===== src/rtl/mem_port_arbiter_pkg.sv =====
// Purpose: shared types and widths for the memory-port arbiter.
//   arb_state_t : arbiter FSM states (IDLE -> ISSUE -> WAIT -> RESP)
//   owner_t     : which cache owns the outstanding line transaction
//   mem_req_t   : one line request as presented to main memory
package mem_port_arbiter_pkg;

  localparam int unsigned PADDR_WIDTH      = 20;
  localparam int unsigned CACHE_LINE_BYTES = 16;
  localparam int unsigned LINE_WIDTH       = CACHE_LINE_BYTES * 8;

  typedef enum logic [1:0] {
    StIdle,
    StIssue,
    StWait,
    StResp
  } arb_state_t;

  typedef enum logic [1:0] {
    OwnNone,
    OwnIc,
    OwnDc
  } owner_t;

  typedef struct packed {
    logic                    we;
    logic [PADDR_WIDTH-1:0]  addr;
    logic [LINE_WIDTH-1:0]   wdata;
  } mem_req_t;

endpackage


===== src/rtl/mem_port_arbiter_rr_arb2.sv =====
// Purpose: 2-way round-robin picker for the memory-port arbiter.
// Ports:
//   clk, rst_n : clock, asynchronous active-low reset
//   req[1:0]   : request vector, bit 0 = icache, bit 1 = dcache
//   take       : the grant is consumed this cycle; updates the last-grant record
//   gnt[1:0]   : one-hot grant (combinational), all-zero when req is zero
module mem_port_arbiter_rr_arb2 (
  input  logic       clk,
  input  logic       rst_n,
  input  logic [1:0] req,
  input  logic       take,
  output logic [1:0] gnt
);

  // 0: icache was granted last (reset value), 1: dcache was granted last.
  logic last_dc;

  always_comb begin
    gnt = 2'b00;
    case (req)
      2'b01:   gnt = 2'b01;
      2'b10:   gnt = 2'b10;
      2'b11:   gnt = last_dc ? 2'b01 : 2'b10;
      default: gnt = 2'b00;
    endcase
  end

  always_ff @(posedge clk or negedge rst_n) begin
    if (!rst_n) begin
      last_dc <= 1'b0;
    end else if (take && (req != 2'b00)) begin
      last_dc <= gnt[1];
    end
  end

endmodule


===== src/rtl/mem_port_arbiter.sv =====
// Purpose: shares the single main-memory line port between the icache refill path and the
//   dcache refill/write-back path. One line transaction is outstanding at a time; the
//   request is latched at grant, issued to memory, and the response routed back to its owner.
// Ports:
//   clk, rst_n                    : clock, asynchronous active-low reset
//   ic_req_valid/addr             : icache line read request (held until ic_resp_valid)
//   ic_resp_valid/data            : one-cycle refill pulse to the icache
//   dc_req_valid/we/addr/wdata    : dcache read or write-back request (held until dc_resp_valid)
//   dc_resp_valid/data            : one-cycle read data / write ack pulse to the dcache
//   mem_req_valid/ready/we/addr/wdata : request channel to memory
//   mem_resp_valid/data           : response pulse from memory
//   busy                          : a transaction is in flight
//   err_timeout                   : sticky, memory took TIMEOUT_CYC cycles or more to respond
module mem_port_arbiter
  import mem_port_arbiter_pkg::*;
#(
  parameter int unsigned PADDR_W     = PADDR_WIDTH,
  parameter int unsigned LINE_W      = LINE_WIDTH,
  parameter int unsigned TIMEOUT_CYC = 1024
) (
  input  logic              clk,
  input  logic              rst_n,
  input  logic              ic_req_valid,
  input  logic [PADDR_W-1:0] ic_req_addr,
  output logic              ic_resp_valid,
  output logic [LINE_W-1:0] ic_resp_data,
  input  logic              dc_req_valid,
  input  logic              dc_req_we,
  input  logic [PADDR_W-1:0] dc_req_addr,
  input  logic [LINE_W-1:0] dc_req_wdata,
  output logic              dc_resp_valid,
  output logic [LINE_W-1:0] dc_resp_data,
  output logic              mem_req_valid,
  input  logic              mem_req_ready,
  output logic              mem_req_we,
  output logic [PADDR_W-1:0] mem_req_addr,
  output logic [LINE_W-1:0] mem_req_wdata,
  input  logic              mem_resp_valid,
  input  logic [LINE_W-1:0] mem_resp_data,
  output logic              busy,
  output logic              err_timeout
);

  localparam int unsigned    CntW    = $clog2(TIMEOUT_CYC + 1);
  localparam logic [CntW-1:0] CntMax  = CntW'(TIMEOUT_CYC);
  localparam logic [CntW-1:0] CntLast = CntW'(TIMEOUT_CYC - 1);

  arb_state_t        state;
  owner_t            owner;
  logic [LINE_W-1:0] resp_data;
  logic [CntW-1:0]   wait_cnt;
  logic              take;
  logic [1:0]        gnt;

  // The response pulse leaves while the FSM is already back in IDLE and the owner still holds
  // req_valid during that pulse, so no grant may be taken in that cycle.
  assign take = (state == StIdle) && !ic_resp_valid && !dc_resp_valid;

  mem_port_arbiter_rr_arb2 u_rr_arb2 (
    .clk   (clk),
    .rst_n (rst_n),
    .req   ({dc_req_valid, ic_req_valid}),
    .take  (take),
    .gnt   (gnt)
  );

  assign ic_resp_data = resp_data;
  assign dc_resp_data = resp_data;

  always_ff @(posedge clk or negedge rst_n) begin
    if (!rst_n) begin
      state         <= StIdle;
      owner         <= OwnNone;
      mem_req_valid <= 1'b0;
      mem_req_we    <= 1'b0;
      mem_req_addr  <= '0;
      mem_req_wdata <= '0;
      resp_data     <= '0;
      ic_resp_valid <= 1'b0;
      dc_resp_valid <= 1'b0;
      wait_cnt      <= '0;
      busy          <= 1'b0;
      err_timeout   <= 1'b0;
    end else begin
      ic_resp_valid <= 1'b0;
      dc_resp_valid <= 1'b0;
      unique case (state)
        StIdle: begin
          if (take && gnt[0]) begin
            owner         <= OwnIc;
            mem_req_we    <= 1'b0;
            mem_req_addr  <= ic_req_addr;
            mem_req_wdata <= '0;
            mem_req_valid <= 1'b1;
            busy          <= 1'b1;
            state         <= StIssue;
          end else if (take && gnt[1]) begin
            owner         <= OwnDc;
            mem_req_we    <= dc_req_we;
            mem_req_addr  <= dc_req_addr;
            mem_req_wdata <= dc_req_wdata;
            mem_req_valid <= 1'b1;
            busy          <= 1'b1;
            state         <= StIssue;
          end
        end
        StIssue: begin
          if (mem_req_ready) begin
            mem_req_valid <= 1'b0;
            wait_cnt      <= '0;
            state         <= StWait;
          end
        end
        StWait: begin
          if (mem_resp_valid) begin
            resp_data <= mem_resp_data;
            state     <= StResp;
          end else if (wait_cnt != CntMax) begin
            // Saturating count; the error is flagged but the transaction keeps waiting.
            wait_cnt <= wait_cnt + CntW'(1);
            if (wait_cnt == CntLast) begin
              err_timeout <= 1'b1;
            end
          end
        end
        StResp: begin
          ic_resp_valid <= (owner == OwnIc);
          dc_resp_valid <= (owner == OwnDc);
          owner         <= OwnNone;
          wait_cnt      <= '0;
          busy          <= 1'b0;
          state         <= StIdle;
        end
        default: state <= StIdle;
      endcase
    end
  end

endmodule


===== config.mk =====
export PLATFORM = ihp-sg13g2
export DESIGN_NAME = mem_port_arbiter
export DESIGN_NICKNAME = d
export VERILOG_FILES = /design/src/rtl/mem_port_arbiter_pkg.sv /design/src/rtl/mem_port_arbiter_rr_arb2.sv /design/src/rtl/mem_port_arbiter.sv
export SDC_FILE = /design/constraint.sdc
export NUM_CORES = 1
export LEC_CHECK = 0
export ABC_AREA = 1
export BUFFER_PORTS_ARGS = -buffer_cell sg13g2_buf_2
export CORE_ASPECT_RATIO = 0.7
export CORE_MARGIN = 17
export CORE_UTILIZATION = 43
export CTS_BUF_LIST = sg13g2_buf_4 sg13g2_buf_8
export DETAILED_ROUTE_END_ITERATION = 7
export GPL_TIMING_DRIVEN = 1
export PLACE_DENSITY = 0.9
export SKIP_LAST_GASP = 1
export SLEW_MARGIN = 25
export SYNTH_ARGS = -nofsm -noshare
export SYNTH_HDL_FRONTEND = slang
export SYNTH_SLANG_ARGS = --single-unit

===== constraint.sdc =====
create_clock -name clk -period 1.2 [get_ports clk]
set_clock_uncertainty 0.2 [all_clocks]
set_input_delay 0.24 -clock clk [delete_from_list [all_inputs] [get_ports clk]]
set_output_delay 0.24 -clock clk [all_outputs]
set_load 0.02 [all_outputs]

-- Word level (Yosys, flattened, before mapping)
Index checks and enable logic that the tools add are counted.
- add/sub/neg operators: 1
- equal/unequal tests: 15
- muxes and demuxes: 27
- bitwise logic cells: 1
- reduce and logical (&&, ||, !) cells: 20
- operator list (cell ; count):
    128-bit 2-to-1 mux ; 2
    20-bit 2-to-1 mux ; 2
    11-bit 2-to-1 mux ; 3
    11-bit one-hot mux with 3 select lines ; 1
    2-bit 2-to-1 mux ; 7
    11-bit by 1-bit adder with 11-bit output (second input constant) ; 1
    11-bit by 10-bit == test with 1-bit output (second input constant) ; 1
    11-bit inequality test (second input constant) ; 1
    2-bit == test (second input constant) ; 5
    2-bit inequality test (second input constant) ; 4
    2-bit one-hot mux with 4 select lines ; 1
    4-bit AND reduction ; 2
    2-bit nonzero test ; 4
    1-bit 2-to-1 mux ; 7
    2-bit by 1-bit == test with 1-bit output (second input constant) ; 3
    2-bit one-hot mux with 3 select lines ; 1
    2-bit AND reduction ; 3
    3-bit AND reduction ; 2
    1-bit logical AND ; 5
    1-bit one-hot mux with 2 select lines ; 2
    2-bit one-hot mux with 2 select lines ; 1
    3-bit by 1-bit inequality test with 1-bit output (second input constant) ; 1
    3-bit nonzero test ; 1
    1-bit logical NOT ; 2
    2 further kinds ; 2
- register bits: 298
- logic and storage cells: 77

-- Logic depth before layout (Yosys ltp)
Gate-level depths: netlist (run 1).
- depth in word-level cells: 7
- mapped depth: 10
- mapped depth without buffers: 10

-- By module
A second synthesis (run 1) with hierarchy kept.
- cells, all modules: 1190
- area, all modules: 23202.5 um2
- by module, submodules not included (module ; times used ; cells an instance ; area an instance (um2)):
    mem_port_arbiter ; 1 ; 1180 ; 23079.2
    mem_port_arbiter_rr_arb2 ; 1 ; 10 ; 123.4

-- Worst setup path after synthesis (run 1)
Ideal clock, no wire load.
- kind: register -> register
- start point: reg state[0]
- end point: reg mem_req_wdata[0]
- setup time: 126 ps
- data arrival time: 970 ps
- data required time: 874 ps
- slack: -96 ps
- stages on the path, launching flop included: 11
- path buffers: 5
- period minus slack after synthesis: 1296 ps
- cell sequence: dfrbpq_1 > buf_8 > nor4_2 > o21ai_1 > buf_4 > inv_2 > nand2_1 > buf_4 > buf_8 > buf_8 > o21ai_1
- word-level cells in the longest chain between the ends: 6
- elaborated cells between the ends (all ways): 8
- RTL lines (element ; line ; source):
    start, declared ; mem_port_arbiter.sv:48 ; arb_state_t state;
    start signal, assigned ; mem_port_arbiter.sv:72 ; state <= StIdle;
    start signal, assigned ; mem_port_arbiter.sv:96 ; state <= StIssue;
    start signal, assigned ; mem_port_arbiter.sv:104 ; state <= StIssue;
    2-bit logical NOT * ; mem_port_arbiter.sv:57, mem_port_arbiter.sv:87 ;
    1-bit logical AND (2 in series) ; mem_port_arbiter.sv:57 ; assign take = (state == StIdle) && !ic_resp_valid && !dc_resp_valid;
    1-bit logical AND (on tied branches) ; mem_port_arbiter.sv:89, mem_port_arbiter.sv:97 ;
    2-bit nonzero test (no source line) ; n/a ;
    2-bit AND reduction (no source line) ; n/a ;
    end signal, assigned ; mem_port_arbiter.sv:101 ; mem_req_wdata <= dc_req_wdata;
    end, declared ; mem_port_arbiter.sv:37 ; output logic [LINE_W-1:0] mem_req_wdata,
Mark *: on every way between the ends. The rest lies on a longest branch, timed or not.
A chain may end at the register's enable or synchronous reset.

-- Worst setup path after layout (run 1)
- start point: reg state[1]
- end point: reg mem_req_addr[11]
- word-level cells in the longest chain between the ends: 6
- elaborated cells between the ends (all ways): 8
- RTL lines (element ; line ; source):
    2-bit logical NOT * ; mem_port_arbiter.sv:57, mem_port_arbiter.sv:87 ;
    1-bit logical AND (2 in series) ; mem_port_arbiter.sv:57 ;
    1-bit logical AND (on tied branches) ; mem_port_arbiter.sv:89, mem_port_arbiter.sv:97 ;
    2-bit nonzero test (no source line) ; n/a ;
    2-bit AND reduction (no source line) ; n/a ;
    end signal, assigned ; mem_port_arbiter.sv:92 ; mem_req_addr <= ic_req_addr;
    end signal, assigned ; mem_port_arbiter.sv:100 ; mem_req_addr <= dc_req_addr;
    end, declared ; mem_port_arbiter.sv:36 ; output logic [PADDR_W-1:0] mem_req_addr,
Marks and branches as above.

==> impl_metrics.ini, run 1 <==
[worst_setup_path]
rrSetupSlack_ps = -400
reg2regPathDepth = 10
critPathMaxFanout = 8
cp-start-kind = flop
crit_end = mem_req_addr[11]
critPathRequiredTime_ps = 1140
cp-startpoint = state[1]
r2r_end = mem_req_addr[11]
r2r_start = state[1]
worst_setup_path_end_kind = flop
arrival_ps = 1540
path_class = reg -> reg

[yosys]
synth_top_area_cell = dfrbpq_1
netlist.area_leader.share_pct = 64.02
synth_cell_type_count = 26
synth_seq_cells = 298
netlist_area_um2 = 22800
synth_ff_type = dfrbpq_1
synthTopCellsByArea = dfrbpq_1, mux2_1, o21ai_1
yosysSeqAreaShare_pct = 64.02
postSynthAreaPerCell_um2 = 19.51
yosysWarnings = 1
synthesis.nets = 1472
syn_inst = 1169

[route]
dr.pass1.iters = 7
drt_iter0_markers = 1865
routed_via_density = 6.656
wl_per_cell_um = 45.18
postRouteAntennaNets = 0
dr_total_vias = 15350
drcViolationCount = 0
wl_mm = 104.2

[clock_tree]
ctsRootBufferMaster = buf_8
cts_tree = built
cts_buffers = 47
cts_buffer_depth = 3
cts_sinks = 298
h-tree-depth = 3
clk_latency_ps = 300
path_clk_slew_ps = 40

[global_route]
grt_max_degree = 9
grt_pass1_wl_mm = 132.7
antenna_found_initial = 0
grt_overflow = 0
grt_pass1_vias = 14220
grt_util_all_layers_pct = 17.09

[finish]
fin_util_pct = 75.11
syn2layout_area_growth_pct = 70.94
fillers = 1700
final_cell_area_um2 = 38980
diodes = 0
stdcell_count = 2306
final_cell_mix = buf_2, dlygate4sd3_1, dfrbpq_1
drive_gt1_share_pct = 44.97
nNetsFinal = 2608
register_area_um2 = 14620
mostFrequentLayoutCell = buf_2
multiInputGateArea_um2 = 6076

[power_and_ir_drop]
p_sw_share_pct = 34.52
p_clk_share_pct = 11.5
seqPwrFrac_pct = 44.7
netSwitchingPower_mw = 17.60
p_per_area_nw_per_um2 = 1308
p_comb_share_pct = 43.7
peakVddDrop_mv = 23.26
power_leakage_nw = 1326
power.internal_mw = 33.39

[sta]
setup_ws_ps = -399.5
max_freq_ghz = 0.6252
finalHoldViolCount = 0
finalCritPeriodShare_pct = 133.3
slew_viol_final = 0
relSlewSlack_pct = 89.32
period_needed_ps = 1599
setup_viol = 292
tightest_slew_ps = 267.8
rsz0062_at_grt = yes
drv_fanout = 0

[floorplanning]
ios = 713
core_um2 = 51890
die_h_um = 226.7
tap_cells = 0
dieArea_um2 = 70090
rows = 50
initial_utilization_pct = 43.94
die_x_um = 309.2

[placed_design]
place_area_um2 = 30270
port_buffers = 712
hpwl_mm = 57.56
dp.cells = 1900
gp_congestion = 0.6364

[outcome]
status = finished with violations
violations = negative setup slack

[hold_path]
hold_class = in -> reg

[run]
cap_violations = 0
## cell usage after synthesis, types with 3 or more instances
cell        n
a21oi_1    26
buf_1     149
buf_2      20
buf_8      11
dfrbpq_1  298
inv_1     144
inv_2       4
mux2_1    128
nand2_1   161
nand2_2     5
nand2b_1    3
nand3_1     9
nor2_1      9
nor2b_1    21
nor3_1      6
o21ai_1   159
## registers in the layout (all words and copies together), names as in the netlist
signal	flops
busy	1
dc_resp_data	128
mem_req_wdata	128
mem_req_addr	20
owner	2
wait_cnt	11
mem_req_valid	1
u_rr_arb2.last_dc	1
err_timeout	1
state	2
ic_resp_valid	1
dc_resp_valid	1
mem_req_we	1
## final cells by class
cell class | count | area share (%)
Sequential cell | 298 | 37.51
Clock inverter | 1 | 0.04655
Inverter | 149 | 2.146
Multi-Input combinational cell | 540 | 15.59
Timing Repair Buffer | 1269 | 41.75
Clock buffer | 49 | 2.965
## worst max-delay path, cell delays in order (launching register included)
cell	delay (ps)
dfrbpq_2	200
nor4_2	180
nand3_1	150
buf_4	130
buf_8	80
buf_16	90
buf_16	80
buf_16	80
nor2b_2	60
a21oi_2	50
o21ai_1	150
## worst min path at each step
stage / startpoint / end / slack, ps / cells past startpoint
global placement: owner[0] / dc_resp_valid / 40 / 1
finish: ic_req_addr[5] / mem_req_addr[5] / 30 / 4
floorplan: owner[0] / dc_resp_valid / 40 / 1
detailed placement: owner[1] / ic_resp_valid / 40 / 1
global route: ic_req_addr[5] / mem_req_addr[5] / -3 / 4
CTS: ic_req_addr[7] / mem_req_addr[7] / 0.3 / 4
## metal layers
metal | vias to the layer above | routed length (um) | track usage (%)
Metal4 | 75 | 14140 | 3.911
Metal1 | 6147 | - | -
Metal3 | 1571 | 37530 | 22.19
Metal5 | - | 456 | 0
Metal2 | 7556 | 52060 | 44.93
## power by group through the flow
stage               sequential (mW)  clock (mW)  combinational (mW)
finish                         22.8        5.89                22.3
global route                   23.0        6.13                23.1
CTS                            22.2        5.54                19.0
detailed placement             22.2           0                16.7
global placement               22.1           0                16.0
floorplan                      23.9           0                6.85
## stage by stage
| step | TNS, ps | total power [mW] | hold WS, ps | worst slack, ps |
|---|---|---|---|---|
| final | -75760 | 50.99 | 32.49 | -399.5 |
| after global routing | -90160 | 52.20 | -3.304 | -445.8 |
| after CTS | -35420 | 46.71 | 0.3462 | -247.2 |
| after detailed placement | -50200 | 38.88 | 43.67 | -396.1 |
| after global placement | -33720 | 38.10 | 36.70 | -221.0 |
| after floorplan | -2294 | 30.74 | 35.30 | -25.90 |
## timing repair
action,4_1_cts,5_1_grt
hold endpoints to repair,277,3
resized for setup,125,131
pin swaps,22,50
hold buffers,285,3
setup buffers,38,40
setup endpoints to repair,294,306
## cells by family (layout without fill, tap and decap cells)
| family | count (synthesis) | count (layout) | share of synthesized area [%] |
|---|---|---|---|
| buffers and inverters | 331 | 1468 | 10.45 |
| and+or+nand+nor | 223 | 223 | 7.758 |
| AOI/OAI and AO/OA | 189 | 189 | 7.583 |
| DFF | 298 | 298 | 64.02 |
| muxes | 128 | 128 | 10.19 |
No activity file was read; power rests on OpenSTA's default activity.
==> run 2, diff against run 1 <==
--- a/config.mk
+++ b/config.mk
@@ -7,13 +7,15 @@
 export LEC_CHECK = 0
 export ABC_AREA = 1
 export BUFFER_PORTS_ARGS = -buffer_cell sg13g2_buf_2
-export CORE_ASPECT_RATIO = 0.7
+export CAP_MARGIN = 15
+export CORE_ASPECT_RATIO = 1.2
 export CORE_MARGIN = 17
 export CORE_UTILIZATION = 43
 export CTS_BUF_LIST = sg13g2_buf_4 sg13g2_buf_8
 export DETAILED_ROUTE_END_ITERATION = 7
 export GPL_TIMING_DRIVEN = 1
 export PLACE_DENSITY = 0.9
+export RECOVER_POWER = 100
 export SKIP_LAST_GASP = 1
 export SLEW_MARGIN = 25
 export SYNTH_ARGS = -nofsm -noshare
==> run 2 against run 1 <==
Effect of this change: via count is 2.9% lower; core utilization fell by 3.4 points; die area fell by 0.26%; global-route usage is 0.81 points lower; largest power group unchanged; setup slack got worse by 11 ps; first-iteration DRC count shrank 8.6%; clock power shrank 2%; critical path type unchanged; critical path depth decreased by 2; non-clock buffer count shrank 26; highest routed layer unchanged; the flow still finishes with violations (negative setup slack); sequential cell count is the same; routed wire length is 6.8% lower.
==> impl_metrics.ini, run 2 (synthesis gave the netlist of run 1 again) <==
[finish]
mostFrequentLayoutCell = buf_2
stdcell_count = 2280
fin_util_pct = 71.74
final_cell_mix = buf_2, buf_1, dfrbpq_1
drive_gt1_share_pct = 30.22
syn2layout_area_growth_pct = 64.65
nNetsFinal = 2582
fillers = 1902
diodes = 0
register_area_um2 = 14610
multiInputGateArea_um2 = 5962

[worst_setup_path]
critPathRequiredTime_ps = 1140
cpPeakStageDelay_ps = 190
rrSetupSlack_ps = -410
path_class = reg -> reg
r2r_start = state[1]
worstPathCellList = nor4_2, buf_1, o21ai_1, buf_4, buf_2, buf_1, nand2_1, o21ai_1
worst_setup_path_end_kind = flop
cpMaxStageDelayCell = dfrbpq_2
cp-start-kind = flop
r2r_end = mem_req_wdata[109]
critPathMaxFanout = 8
reg2regPathDepth = 8
critPathBufInv = 4
arrival_ps = 1550
crit_family = buffers and inverters

[global_route]
grt_util_all_layers_pct = 16.28
grt_pass1_vias = 14050
grt_use_metal3_pct = 22.08
antenna_found_initial = 0
busiest_layer = Metal2
grt_overflow = 0
grt_max_degree = 9
metal2_usage_pct = 42.22
metal4_usage_pct = 3.043
grt_pass1_wl_mm = 126.3

[floorplanning]
tap_cells = 0
ios = 713
die_x_um = 244.2
initial_utilization_pct = 43.57
core_um2 = 52330
dieArea_um2 = 69910
rows = 66
die_h_um = 286.3

[sta]
period_needed_ps = 1610
relSlewSlack_pct = 87.00
max_freq_ghz = 0.6210
finalCritPeriodShare_pct = 134.2
rsz0062_at_grt = yes
setup_viol = 348
tightest_slew_ps = 325.9
finalSetupTns_ps = -74330
finalHoldViolCount = 0
fin_hold_ws_ps = 44.29
drv_fanout = 0
slew_viol_final = 0
setup_ws_ps = -410.2

[power_and_ir_drop]
power.internal_mw = 32.01
netSwitchingPower_mw = 16.91
peakVddDrop_mv = 14.06
power_leakage_nw = 1391
seqPwrFrac_pct = 46.3
p_sw_share_pct = 34.57
p_comb_share_pct = 42.0
p_total_mw = 48.92
p_clk_share_pct = 11.8
p_per_area_nw_per_um2 = 1303

[placed_design]
dp.cells = 1905
hpwl_mm = 55.93
gp_congestion = 0.6673
port_buffers = 712

[clock_tree]
ctsRootBufferMaster = buf_8
h-tree-depth = 3
cts_sinks = 298
cts_buffer_depth = 3
cts_buffers = 47
cts_tree = built
path_clk_slew_ps = 30
clk_latency_ps = 290

[hold_path]
hold_path_depth = 4
holdPathEnd = mem_req_addr[16]
min_from = ic_req_addr[16]
hold_class = in -> reg

[route]
dr.pass1.iters = 5
routed_via_density = 6.536
wl_mm = 97.14
drt_iter0_markers = 1705
dr_total_vias = 14900
postRouteAntennaNets = 0
wl_per_cell_um = 42.60
drcViolationCount = 0

[outcome]
status = finished with violations
violations = negative setup slack

[run]
cap_violations = 0
==> run 2: area by class of cell <==
type                            count  area share [%]
Multi-Input combinational cell    540           15.88
Sequential cell                   298           38.93
Timing Repair Buffer             1243           39.82
Inverter                          149           2.243
Clock inverter                      1         0.04833
Clock buffer                       49           3.079
==> run 2: repair_timing <==
action,4_1_cts,5_1_grt
setup endpoints to repair,293,295
setup buffers,23,24
hold buffers,278,4
endpoints found under the hold margin,274,4
pin swaps,14,38
resized for setup,117,70
==> run 2: power groups by stage <==
stage	Sequential [mW]	Combinational (mW)	Clock [mW]
3_3_place_gp	22.0	15.9	0
4_1_cts	22.1	18.7	5.49
5_1_grt	22.9	21.3	6.05
6_report	22.6	20.5	5.76
3_5_place_dp	22.1	16.4	0
2_1_floorplan	23.9	6.85	0
==> run 2: tightest hold or removal path, delay by kind of cell <==
family	cells	cell delay, ps
AO/OA/AOI/OAI	2	130
buffers and inverters	1	60
AND/OR/NAND/NOR	1	80
==> run 2: per-layer routing <==
metal   up-vias  routed length (um)
Metal3     1348               36670
Metal4       40               11670
Metal2     7408               48520
Metal1     6106                   -
Metal5        -                 288
==> run 2: worst max path at each step <==
stage             startpoint                 end  depth (start not counted)
4_1_cts             state[1]  mem_req_wdata[101]                          8
3_5_place_dp   dc_resp_valid     mem_req_addr[7]                          8
6_report            state[1]  mem_req_wdata[109]                          8
2_1_floorplan  dc_resp_valid    mem_req_wdata[0]                          9
5_1_grt             state[1]  mem_req_wdata[109]                          8
3_3_place_gp        state[1]     mem_req_addr[8]                          8
==> run 2: metrics by stage <==
stage	setup WS, ps	cell area (um^2)
floorplan	-25.90	22850
global placement	-290.1	30000
detailed placement	-386.1	30000
CTS	-218.3	37150
global route	-471.1	37540
finish	-410.2	37540
